**src/rtl/fifo_rd_ctrl_if.sv**
```systemverilog
// Read-side bundle of the async FIFO: consumer request, synchronized write pointer,
// and the read pointer / status values produced by fifo_rd_ctrl.
interface fifo_rd_ctrl_if #(
  parameter int ADDR_WIDTH = 6
);
  localparam int PW = ADDR_WIDTH + 1;

  // Handshake: rd_en is the consumer's request (valid); the FIFO is "ready"
  // when empty=0. A word transfers in a cycle iff rd_fire = rd_en & ~empty,
  // and the data at raddr is the word consumed in that cycle.
  logic                  rd_en;
  logic [PW-1:0]         rq2_wptr;
  logic [ADDR_WIDTH-1:0] raddr;
  logic [PW-1:0]         rptr;
  logic                  rd_fire;
  logic                  empty;
  logic                  almost_empty;
  logic [PW-1:0]         rd_count;
  logic                  underflow;

  modport master (
    output rd_en, rq2_wptr,
    input  raddr, rptr, rd_fire, empty, almost_empty, rd_count, underflow
  );

  modport slave (
    input  rd_en, rq2_wptr,
    output raddr, rptr, rd_fire, empty, almost_empty, rd_count, underflow
  );
endinterface

```
**src/rtl/fifo_rd_ctrl.sv**
```systemverilog
// Read-domain control of the async FIFO: binary/Gray read pointer, empty,
// almost_empty, occupancy count and underflow pulse.
module fifo_rd_ctrl #(
  parameter int ADDR_WIDTH    = 6,
  parameter int AEMPTY_THRESH = 4
) (
  input logic           clk,
  input logic           rst_n,
  fifo_rd_ctrl_if.slave bus
);
  localparam int PW = ADDR_WIDTH + 1;
  localparam logic [PW-1:0] AE_TH = PW'(AEMPTY_THRESH);

  logic [PW-1:0] rbin;
  logic [PW-1:0] rbin_next;
  logic [PW-1:0] rgray_next;
  logic [PW-1:0] wbin;
  logic [PW-1:0] count_next;

  assign bus.rd_fire = bus.rd_en & ~bus.empty;

  assign rbin_next  = rbin + PW'(bus.rd_fire);
  assign rgray_next = (rbin_next >> 1) ^ rbin_next;

  // Each binary bit is the XOR of all Gray bits at or above it; every sample
  // is decoded on its own, so multi-step jumps of the write pointer are fine.
  for (genvar i = 0; i < PW; i++) begin : g_gray2bin
    assign wbin[i] = ^(bus.rq2_wptr >> i);
  end

  // The extra pointer MSB makes a full FIFO read as 2^ADDR_WIDTH, not 0.
  assign count_next = wbin - rbin_next;

  always_ff @(posedge clk or negedge rst_n) begin
    if (!rst_n) begin
      rbin             <= '0;
      bus.rptr         <= '0;
      bus.raddr        <= '0;
      bus.empty        <= 1'b1;
      bus.almost_empty <= 1'b1;
      bus.rd_count     <= '0;
      bus.underflow    <= 1'b0;
    end else begin
      rbin             <= rbin_next;
      bus.rptr         <= rgray_next;
      bus.raddr        <= rbin_next[ADDR_WIDTH-1:0];
      bus.empty        <= (rgray_next == bus.rq2_wptr);
      bus.almost_empty <= (count_next <= AE_TH);
      bus.rd_count     <= count_next;
      bus.underflow    <= bus.rd_en & bus.empty;
    end
  end
endmodule

```
**src/flat_wrapper.sv**
```systemverilog
// flat-port wrapper written by rule: the top's interface ports become plain ports
module fifo_rd_ctrl_flat 
#(
  parameter int ADDR_WIDTH    = 6,
  parameter int AEMPTY_THRESH = 4
)
  (clk, rst_n, bus_rd_en, bus_rq2_wptr, bus_raddr, bus_rptr, bus_rd_fire, bus_empty, bus_almost_empty, bus_rd_count, bus_underflow);
  fifo_rd_ctrl_if #(.ADDR_WIDTH(ADDR_WIDTH)) bus_i ();
  input logic clk;
  input logic rst_n;
  input wire logic [$bits(bus_i.rd_en)-1:0] bus_rd_en;
  input wire logic [$bits(bus_i.rq2_wptr)-1:0] bus_rq2_wptr;
  output wire logic [$bits(bus_i.raddr)-1:0] bus_raddr;
  output wire logic [$bits(bus_i.rptr)-1:0] bus_rptr;
  output wire logic [$bits(bus_i.rd_fire)-1:0] bus_rd_fire;
  output wire logic [$bits(bus_i.empty)-1:0] bus_empty;
  output wire logic [$bits(bus_i.almost_empty)-1:0] bus_almost_empty;
  output wire logic [$bits(bus_i.rd_count)-1:0] bus_rd_count;
  output wire logic [$bits(bus_i.underflow)-1:0] bus_underflow;
  assign bus_i.rd_en = bus_rd_en;
  assign bus_i.rq2_wptr = bus_rq2_wptr;
  assign bus_raddr = bus_i.raddr;
  assign bus_rptr = bus_i.rptr;
  assign bus_rd_fire = bus_i.rd_fire;
  assign bus_empty = bus_i.empty;
  assign bus_almost_empty = bus_i.almost_empty;
  assign bus_rd_count = bus_i.rd_count;
  assign bus_underflow = bus_i.underflow;
  fifo_rd_ctrl #(.ADDR_WIDTH(ADDR_WIDTH), .AEMPTY_THRESH(AEMPTY_THRESH)) u_core (.clk(clk), .rst_n(rst_n), .bus(bus_i));
endmodule
```
**config.mk**
```make
export PLATFORM = asap7
export DESIGN_NAME = fifo_rd_ctrl_flat
export DESIGN_NICKNAME = d
export VERILOG_FILES = /design/src/rtl/fifo_rd_ctrl_if.sv /design/src/rtl/fifo_rd_ctrl.sv /design/src/flat_wrapper.sv
export SDC_FILE = /design/constraint.sdc
export NUM_CORES = 1
export LEC_CHECK = 0
export BUFFER_PORTS_ARGS = -buffer_cell BUFx4_ASAP7_75t_R
export CAP_MARGIN = 20
export CORE_ASPECT_RATIO = 1.4
export CORE_UTILIZATION = 50
export CORNER = WC
export DETAILED_ROUTE_END_ITERATION = 6
export GPL_ROUTABILITY_DRIVEN = 0
export PLACE_DENSITY = 0.75
export RECOVER_POWER = 100
export SYNTH_ARGS = -nofsm -noshare
export SYNTH_HDL_FRONTEND = slang
export SYNTH_SLANG_ARGS = --single-unit
```
**constraint.sdc**
```tcl
# times in ps, capacitances in fF
create_clock -name clk -period 1780 [get_ports clk]
set_input_delay 356 -clock clk [delete_from_list [all_inputs] [get_ports clk]]
set_output_delay 356 -clock clk [all_outputs]
set_load 2 [all_outputs]
```
==> results of run 1 <==
-- where the power goes --
group	switching, mW	leakage, nW	internal, mW
combinational	0.0294	216	0.0366
clock	0.00338	3.77	0.00179
sequential	0.00393	56.0	0.0205
total	0.0367	276	0.0589
-- Yosys cell counts --
| cell | number | share of area |
|---|---|---|
| OR3x1 | 6 | 0.022 |
| NOR3x1 | 1 | 0.0066 |
| DFFASRHQNx1 | 23 | 0.36 |
| OA211x2 | 4 | 0.019 |
| AO32x1 | 1 | 0.0048 |
| AOI221x1 | 1 | 0.0084 |
| AO22x1 | 1 | 0.0054 |
| BUFx2 | 4 | 0.012 |
| AND3x1 | 5 | 0.018 |
| OR2x4 | 1 | 0.0048 |
| AO21x1 | 5 | 0.018 |
| AOI211x1 | 1 | 0.0072 |
| AOI21x1 | 2 | 0.0096 |
| OAI21x1 | 3 | 0.014 |
| AND4x1 | 3 | 0.013 |
| INVx1 | 33 | 0.059 |
| XNOR2x1 | 2 | 0.014 |
| OR3x2 | 1 | 0.0042 |
| AND2x2 | 3 | 0.011 |
| OR4x2 | 1 | 0.0048 |
| AND5x1 | 2 | 0.0096 |
| INVx2 | 1 | 0.0024 |
| NOR3x2 | 1 | 0.012 |
| FAx1 | 1 | 0.0084 |
| XNOR2x2 | 28 | 0.18 |
| TIEHIx1 | 1 | 0.0018 |
| BUFx3 | 2 | 0.0072 |
| NOR2x1 | 9 | 0.032 |
| BUFx6f | 1 | 0.0060 |
| NAND2x1 | 10 | 0.036 |
| OR2x2 | 3 | 0.011 |
| OR4x1 | 1 | 0.0042 |
| OA21x2 | 6 | 0.025 |
| XOR2x2 | 5 | 0.033 |
| MAJx2 | 2 | 0.011 |
-- layer usage --
| metal | GRT usage | vias to the layer above | share of wire |
|---|---|---|---|
| M7 | 0 | - | 0 |
| M6 | 0 | 0 | 0 |
| M5 | 0.0254 | 0 | 0.047 |
| M4 | 0.0181 | 16 | 0.082 |
| M3 | 0.127 | 66 | 0.54 |
| M2 | 0.118 | 825 | 0.33 |
| M1 | - | 621 | - |
-- cell usage in the layout (no fill, tap or decap), types with 2 or more instances in the layout --
| cell type | count |
|---|---|
| INVx1 | 34 |
| BUFx4 | 32 |
| XNOR2x2 | 28 |
| DFFASRHQNx1 | 23 |
| TIEHIx1 | 23 |
| NAND2x1 | 10 |
| NOR2x1 | 9 |
| OA21x2 | 6 |
| OR3x1 | 6 |
| XOR2x2 | 5 |
| AND3x1 | 5 |
| AO21x1 | 5 |
| BUFx2 | 5 |
| OA211x2 | 4 |
| OR2x2 | 3 |
| AND4x1 | 3 |
| OAI21x1 | 3 |
| AND2x2 | 3 |
| MAJx2 | 2 |
| XNOR2x1 | 2 |
| AND5x1 | 2 |
| AOI21x1 | 2 |
-- kinds of logic after synthesis --
kind of cell	share of synthesized area
adders and majority gates	0.0192
and+or+nand+nor	0.188
buffers and inverters	0.0870
AOI/OAI and AO/OA	0.112
xor gates and xnor gates	0.232
other	0.00180
DFF	0.359
-- final timing paths --
path	cells after the start	end
worst min register to register	2	u_core.bus.underflow$_DFF_PN0_
worst min-delay path	2	u_core.bus.underflow$_DFF_PN0_
max in group asynchronous	1	u_core.bus.empty$_DFF_PN1_
worst max register to register	13	u_core.bus.almost_empty$_DFF_PN1_
min in group asynchronous	1	u_core.bus.raddr[4]$_DFF_PN0_
worst max-delay path	16	u_core.bus.almost_empty$_DFF_PN1_
-- final cells by class --
class | count | area, um^2
clock buffer | 4 | 0.292
inverter | 34 | 1.49
sequential | 23 | 8.72
fill | 270 | 17.2
timing repair buffer | 33 | 3.34
tap | 60 | 1.75
tie | 23 | 1.01
multi-input combinational | 109 | 13.4
-- flip-flops by register name, indices dropped and copies added, names as in the netlist --
register and flops:
u_core.bus.rd_count 7, u_core.rbin 1, u_core.bus.raddr 5, u_core.bus.empty 1
u_core.bus.underflow 1, u_core.bus.almost_empty 1, u_core.bus.rptr 7
-- worst register-to-register path: cells and delay by family, from the launching register on --
family / cells / stage delay (ps)
AOI/OAI and AO/OA: 1 / 32
xor gates and xnor gates: 1 / 59
adders and majority gates: 2 / 110
buffers and inverters: 2 / 69
DFF: 1 / 112
and+or+nand+nor: 7 / 287
-- metrics by stage --
step	instance area [um^2]	setup slack (ps)	utilization
3_5_place_dp	29.8	681	0.630
3_3_place_gp	29.8	691	0.630
5_1_grt	30.0	748	0.635
2_1_floorplan	25.3	722	-
4_1_cts	30.0	762	0.636
6_report	30.0	764	0.635
==> impl_metrics.env, run 1 <==
export IMPL_grt_pass1_vias=1421
export IMPL_drc=0
export IMPL_cp_required_ps=1824
export IMPL_layoutNonFillerInstCount=286
export IMPL_rrSetupSlack_ps=1091
export IMPL_hold_viol_final=0
export IMPL_grt_max_degree=24
export IMPL_hpwlAfterDp_um=309
export IMPL_root_buffer="BUFx2"
export IMPL_drive_gt1_frac=0.407
export IMPL_tns_ps=0
export IMPL_worstPathCellList="BUFx4, XOR2x2, XNOR2x2, XNOR2x2, XOR2x2, INVx1, XNOR2x2, NAND2x1, FAx1, INVx1, OA21x2, MAJx2, NOR2x1, XNOR2x2, OR3x1, NOR3x2"
export IMPL_slew_headroom=0.517
export IMPL_wl_m2_um=119
export IMPL_power_leakage_nw=276
export IMPL_cts_resized=0
export IMPL_synth_cell_types=35
export IMPL_vias_per_cell=5.34
export IMPL_yosysSeqAreaShare=0.359
export IMPL_port_buffers=33
export IMPL_critical_path_top_delay_family="XOR/XNOR gates"
export IMPL_setup_viol=0
export IMPL_htree_levels=1
export IMPL_fin_skew_ps=7.29
export IMPL_power_density_mw_per_mm2=3190
export IMPL_initial_core_util=0.514
export IMPL_netlist_instances=174
export IMPL_nets=238
export IMPL_cp_arrival_ps=1061
export IMPL_path_buf_inv=3
export IMPL_post_drt_wl_per_cell_um=1.28
export IMPL_crit_top_cell="XNOR2x2"
export IMPL_clock_fmax_ghz=0.984
export IMPL_r2r_start="u_core.bus.empty$_DFF_PN1_"
export IMPL_cts_setup_buffers=0
export IMPL_die_area_um2=80.8
export IMPL_worstSetupPathType="in -> reg"
export IMPL_clock_latency_ps=70
export IMPL_grt_pass1_wl_um=607
export IMPL_wirelength_um=365
export IMPL_drv_slew=0
export IMPL_synth_warnings=1
export IMPL_tightestPinTransition_ps=154
export IMPL_antenna_cells=0
export IMPL_first_pass_iters=2
export IMPL_grt_total_usage=0.0592
export IMPL_endpoint_kind="register"
export IMPL_holdWs_ps=109
export IMPL_period_needed_ps=1016
export IMPL_cts_tree="built"
export IMPL_num_rows=30
export IMPL_die_w_um=7.89
export IMPL_status="complete, no violations"
export IMPL_wl_m3_um=197
export IMPL_critPathMaxStageDelay_ps=71
export IMPL_worstSetupStartpointType="primary input"
export IMPL_grt_setup_unrepaired="false"
export IMPL_postRouteAntennaNets=0
export IMPL_synth_ff_latch_count=23
export IMPL_period_share=0.571
export IMPL_clk_pin_slew_worst_paths_ps=56
export IMPL_core_um2=47.2
export IMPL_routed_wl_m4_um=30
export IMPL_critical_path_peak_fanout=5
export IMPL_dp_cells=282
export IMPL_holdBufCountCts=0
export IMPL_grt_ovfl_total=0
export IMPL_via_count=1528
export IMPL_die_h_um=10.2
export IMPL_worstSetupStartpoint="bus_rq2_wptr[6]"
export IMPL_hold_class="reg -> reg"
export IMPL_irDropWorstVdd_mv=1.68
export IMPL_synth_area_um2=24.3
export IMPL_syn_avg_cell_area_um2=0.140
export IMPL_clkSinkCount=23
export IMPL_drtIter0Drc=18
export IMPL_cp_slowest_cell="XNOR2x2"
export IMPL_area_growth_pct=23.5
export IMPL_hp_start="u_core.bus.empty$_DFF_PN1_"
export IMPL_p_total_uw=95.8
export IMPL_clock_path_buffers=2
export IMPL_cts_made_buffers=3
export IMPL_num_io_pins=34
export IMPL_drv_cap=0
No activity file was read; power rests on OpenSTA's default activity.
==> run 2: changes to the inputs <==
PLACE_DENSITY = 0.78   (was 0.75)
clock period = 930 ps   (was 1780 ps; I/O delays follow)
==> impl_metrics.env, run 2 (synthesized netlist as in run 1, its figures left out) <==
export IMPL_die_area_um2=80.8
export IMPL_port_buffers=33
export IMPL_finalWorstSetupSlack_ps=105
export IMPL_layout_common_cells="34 x INVx1, 32 x BUFx4, 28 x XNOR2x2, 23 x DFFASRHQNx1, 23 x TIEHIx1"
export IMPL_fin_skew_ps=7.99
export IMPL_period_share=0.887
export IMPL_power_frac_clock=0.071
export IMPL_core_um2=47.2
export IMPL_clock_latency_ps=73
export IMPL_dp_cells=283
export IMPL_cts_resized=0
export IMPL_grt_max_degree=24
export IMPL_clock_path_buffers=2
export IMPL_die_h_um=10.2
export IMPL_slew_headroom=0.514
export IMPL_cts_setup_buffers=0
export IMPL_drv_slew=0
export IMPL_grt_pass1_vias=1500
export IMPL_htree_levels=1
export IMPL_hold_viol_final=0
export IMPL_postRouteAntennaNets=0
export IMPL_drv_cap=0
export IMPL_antenna_cells=0
export IMPL_via_count=1529
export IMPL_swShare=0.380
export IMPL_setup_viol=0
export IMPL_pre_cts_ws_ps=21.6
export IMPL_cts_tree="built"
export IMPL_endpoint_kind="register"
export IMPL_top_layer_used="M5"
export IMPL_switchingPower_uw=70.9
export IMPL_worstSetupPathType="in -> reg"
export IMPL_first_pass_iters=3
export IMPL_drc=0
export IMPL_final_seq_area_um2=8.72
export IMPL_layoutNonFillerInstCount=287
export IMPL_area_growth_pct=24.4
export IMPL_hpwlAfterDp_um=308
export IMPL_root_buffer="BUFx2"
export IMPL_initial_core_util=0.514
export IMPL_clkSinkCount=23
export IMPL_multi_input_area_um2=13.4
export IMPL_status="complete, no violations"
export IMPL_wl_m3_um=200
export IMPL_final_common_cell="INVx1"
export IMPL_clock_fmax_ghz=1.21
export IMPL_tightestPinTransition_ps=156
export IMPL_die_w_um=7.89
export IMPL_grt_setup_unrepaired="false"
export IMPL_wl_m2_um=117
export IMPL_wirelength_um=368
export IMPL_num_io_pins=34
export IMPL_vias_per_cell=5.33
export IMPL_seqPwrFrac=0.250
export IMPL_cp_required_ps=978
export IMPL_grt_ovfl_total=0
export IMPL_p_int_uw=116
export IMPL_power_density_mw_per_mm2=6180
export IMPL_num_rows=30
export IMPL_power_leakage_nw=280
export IMPL_tns_ps=0
export IMPL_post_drt_wl_per_cell_um=1.28
export IMPL_grt_pass1_wl_um=620
export IMPL_grt_total_usage=0.0599
export IMPL_reg_top3="u_core.bus.rd_count x7, u_core.bus.rptr x7, u_core.bus.raddr x5"
export IMPL_cts_made_buffers=3
export IMPL_drive_gt1_frac=0.410
export IMPL_fill_cells=270
export IMPL_holdBufCountCts=0
export IMPL_pwr_share_comb=0.679
export IMPL_cp_arrival_ps=873
export IMPL_nets=239
export IMPL_clk_pin_slew_worst_paths_ps=64
export IMPL_routed_wl_m4_um=30
export IMPL_irDropWorstVdd_mv=3.76
export IMPL_drtIter0Drc=32
export IMPL_critical_path_peak_fanout=5
export IMPL_worstSetupStartpointType="primary input"
export IMPL_period_needed_ps=825
export IMPL_hold_class="reg -> reg"
==> run 2: cell count changes in the layout (fill, tap and decap cells not counted) <==
cell,before,now
BUFx10,0,1
==> run 2: worst max-delay path, cell delays in order <==
cell,delay (ps)
BUFx4,36
XOR2x2,66
XNOR2x2,71
XNOR2x2,52
XOR2x2,55
INVx1,16
XNOR2x2,45
NAND2x1,17
FAx1,59
INVx1,27
OA21x2,32
MAJx2,51
NOR2x1,20
XNOR2x2,59
OR3x1,53
NOR3x2,22
==> run 2: path summary, 6_finish.rpt <==
| kind | start | endpoint | slack, ps | cells past startpoint |
|---|---|---|---|---|
| setup reg to reg | u_core.bus.empty$_DFF_PN1_ | u_core.bus.almost_empty$_DFF_PN1_ | 242 | 13 |
| hold reg to reg | u_core.bus.empty$_DFF_PN1_ | u_core.bus.underflow$_DFF_PN0_ | 106 | 2 |
| setup / recovery | bus_rq2_wptr[6] | u_core.bus.almost_empty$_DFF_PN1_ | 105 | 16 |
| max in group asynchronous | rst_n | u_core.bus.empty$_DFF_PN1_ | 723 | 1 |
| hold / removal | u_core.bus.empty$_DFF_PN1_ | u_core.bus.underflow$_DFF_PN0_ | 106 | 2 |
| min in group asynchronous | rst_n | u_core.bus.raddr[3]$_DFF_PN0_ | 124 | 1 |
==> run 2: routing by layer <==
metal / global-route usage / up-vias
M7: 0 / -
M6: 0 / 0
M5: 0.0249 / 0
M4: 0.0187 / 20
M3: 0.133 / 64
M2: 0.113 / 823
M1: - / 622
==> run 2: through the flow <==
step,total power [mW],hold slack (ps),utilization,cell area (um^2)
2_1_floorplan,0.150,119,-,25.3
3_3_place_gp,0.175,109,0.631,29.8
3_5_place_dp,0.176,110,0.631,29.8
4_1_cts,0.189,107,0.640,30.3
5_1_grt,0.195,111,0.640,30.2
6_report,0.187,106,0.640,30.2
==> run 2: cell type report <==
type / instances / area share
clock buffer: 4 / 0.0140
inverter: 34 / 0.0492
multi-input combinational: 109 / 0.444
timing repair buffer: 34 / 0.113
tie: 23 / 0.0333
tap: 60 / 0.0579
sequential: 23 / 0.289
==> run 2: power groups by stage <==
stage	combinational, mW	clock, mW	sequential (mW)
finish	0.127	0.0132	0.0467
global route	0.133	0.0141	0.0476
CTS	0.128	0.0136	0.0468
detailed placement	0.128	0	0.0476
global placement	0.127	0	0.0475
floorplan	0.106	0	0.0441
==> run 3: changes to the inputs <==
CELL_PAD_IN_SITES_DETAIL_PLACEMENT = 1   (was default)
CELL_PAD_IN_SITES_GLOBAL_PLACEMENT = 2   (was default)
CORE_UTILIZATION = 33   (was 50)
==> impl_metrics.env, run 3 (synthesized netlist as in run 1, its figures left out) <==
export IMPL_critPathMaxStageDelay_ps=71
export IMPL_drtIter0Drc=21
export IMPL_power_leakage_nw=277
export IMPL_worstSetupStartpointType="primary input"
export IMPL_cp_required_ps=975
export IMPL_final_common_cell="INVx1"
export IMPL_clock_latency_ps=71
export IMPL_r2r_end="u_core.bus.almost_empty$_DFF_PN1_"
export IMPL_drv_slew=0
export IMPL_routed_wl_m4_um=15
export IMPL_grt_util_m4=0.0101
export IMPL_hold_end="u_core.bus.underflow$_DFF_PN0_"
export IMPL_busiest_layer="M3"
export IMPL_core_um2=71.7
export IMPL_rrSetupSlack_ps=246
export IMPL_endpoint_kind="register"
export IMPL_cts_tree="built"
export IMPL_reg2regPathDepth=13
export IMPL_tightestPinTransition_ps=161
export IMPL_period_share=0.885
export IMPL_num_io_pins=34
export IMPL_drv_cap=0
export IMPL_postRouteAntennaNets=0
export IMPL_cp_arrival_ps=868
export IMPL_clk_pin_slew_worst_paths_ps=59
export IMPL_pre_cts_ws_ps=21.7
export IMPL_holdWs_ps=108
export IMPL_status="complete, no violations"
export IMPL_r2r_start="u_core.bus.empty$_DFF_PN1_"
export IMPL_post_drt_wl_per_cell_um=1.38
export IMPL_irDropWorstVdd_mv=1.08
export IMPL_cts_made_buffers=3
export IMPL_clkSinkCount=23
export IMPL_setup_viol=0
export IMPL_final_seq_area_um2=8.72
export IMPL_multi_input_area_um2=13.4
export IMPL_grt_pass1_wl_um=699
export IMPL_crit_top_cell="XNOR2x2"
export IMPL_htree_levels=1
export IMPL_tns_ps=0
export IMPL_nets=239
export IMPL_holdBufCountCts=0
export IMPL_worstSetupPathType="in -> reg"
export IMPL_wirelength_um=415
export IMPL_critical_path_peak_fanout=5
export IMPL_grtUsagem3=0.102
export IMPL_cts_resized=0
export IMPL_hold_viol_final=0
export IMPL_clock_fmax_ghz=1.21
export IMPL_via_count=1545
export IMPL_num_rows=37
export IMPL_hp_start="u_core.bus.empty$_DFF_PN1_"
export IMPL_layout_common_cells="34 x INVx1, 32 x BUFx4, 28 x XNOR2x2, 23 x DFFASRHQNx1, 23 x TIEHIx1"
export IMPL_slew_headroom=0.496
export IMPL_wl_m2_um=157
export IMPL_cp_slowest_cell="XNOR2x2"
export IMPL_vias_per_cell=5.13
export IMPL_fin_skew_ps=7.13
export IMPL_grt_ovfl_total=0
export IMPL_grt_max_degree=24
export IMPL_die_w_um=9.25
export IMPL_finalWorstSetupSlack_ps=107
export IMPL_wl_m3_um=218
export IMPL_grt_setup_unrepaired="false"
export IMPL_die_area_um2=112
export IMPL_antenna_cells=0
export IMPL_port_buffers=33
export IMPL_root_buffer="BUFx2"
export IMPL_area_growth_pct=25.5
export IMPL_die_h_um=12.2
export IMPL_grt_total_usage=0.0480
export IMPL_drive_gt1_frac=0.410
export IMPL_drc=0
export IMPL_grtUsagem2=0.0966
export IMPL_hold_class="reg -> reg"
export IMPL_initial_core_util=0.339
export IMPL_hpwlAfterDp_um=349
export IMPL_worstPathCellList="BUFx4, XOR2x2, XNOR2x2, XNOR2x2, XOR2x2, INVx1, XNOR2x2, NAND2x1, FAx1, INVx1, OA21x2, MAJx2, NOR2x1, XNOR2x2, OR3x1, NOR3x2"
export IMPL_reg_top3="u_core.bus.rd_count x7, u_core.bus.rptr x7, u_core.bus.raddr x5"
export IMPL_clock_path_buffers=2
export IMPL_fill_cells=463
export IMPL_layoutNonFillerInstCount=301
export IMPL_dp_cells=297
export IMPL_power_density_mw_per_mm2=6040
export IMPL_cts_setup_buffers=0
export IMPL_grt_pass1_vias=1505
export IMPL_hold_depth=2
export IMPL_first_pass_iters=2
export IMPL_period_needed_ps=823
run 3: report_power, final:
group          internal (mW)  total [mW]  leakage, nW  switching (mW)
Sequential            0.0392      0.0467         56.0         0.00747
Combinational         0.0703       0.127          217          0.0567
Clock                0.00342      0.0101         3.77         0.00665
run 3: metrics by stage:
stage | cell area (um^2) | total power [mW] | utilization
floorplan | 25.3 | 0.150 | -
finish | 30.5 | 0.184 | 0.425
detailed placement | 30.2 | 0.177 | 0.421
CTS | 30.5 | 0.187 | 0.426
global route | 30.5 | 0.193 | 0.425
global placement | 30.2 | 0.176 | 0.421
run 3: worst max-delay path: cells and delay by family:
family                     cells  cell delay (ps)
AOI/OAI and AO/OA              1               32
xor gates and xnor gates       6              347
buffers and inverters          3               78
and+or+nand+nor                4              112
adders and majority gates      2              109
run 3: cell type report:
type                    instances  area share
flip-flops and latches         23       0.286
repair buffers                 34       0.112
clock buffers                   4     0.00956
inverters                      34      0.0488
multi-input cells             109       0.440
well taps                      74      0.0708
tie cells                      23      0.0330
run 3: how the worst max path moves through the flow:
| stage | from | endpoint |
|---|---|---|
| floorplan | bus_rq2_wptr[4] | u_core.bus.almost_empty$_DFF_PN1_ |
| global placement | bus_rq2_wptr[6] | u_core.bus.almost_empty$_DFF_PN1_ |
| detailed placement | bus_rq2_wptr[6] | u_core.bus.almost_empty$_DFF_PN1_ |
| CTS | bus_rq2_wptr[6] | u_core.bus.almost_empty$_DFF_PN1_ |
| global route | bus_rq2_wptr[6] | u_core.bus.almost_empty$_DFF_PN1_ |
| finish | bus_rq2_wptr[6] | u_core.bus.almost_empty$_DFF_PN1_ |
run 3: per-layer routing:
metal  share of wire  up-vias
M3              0.53       50
M6                 0        0
M5             0.058        0
M1                 -      622
M2              0.38      852
M4             0.036       21
M7                 0        -
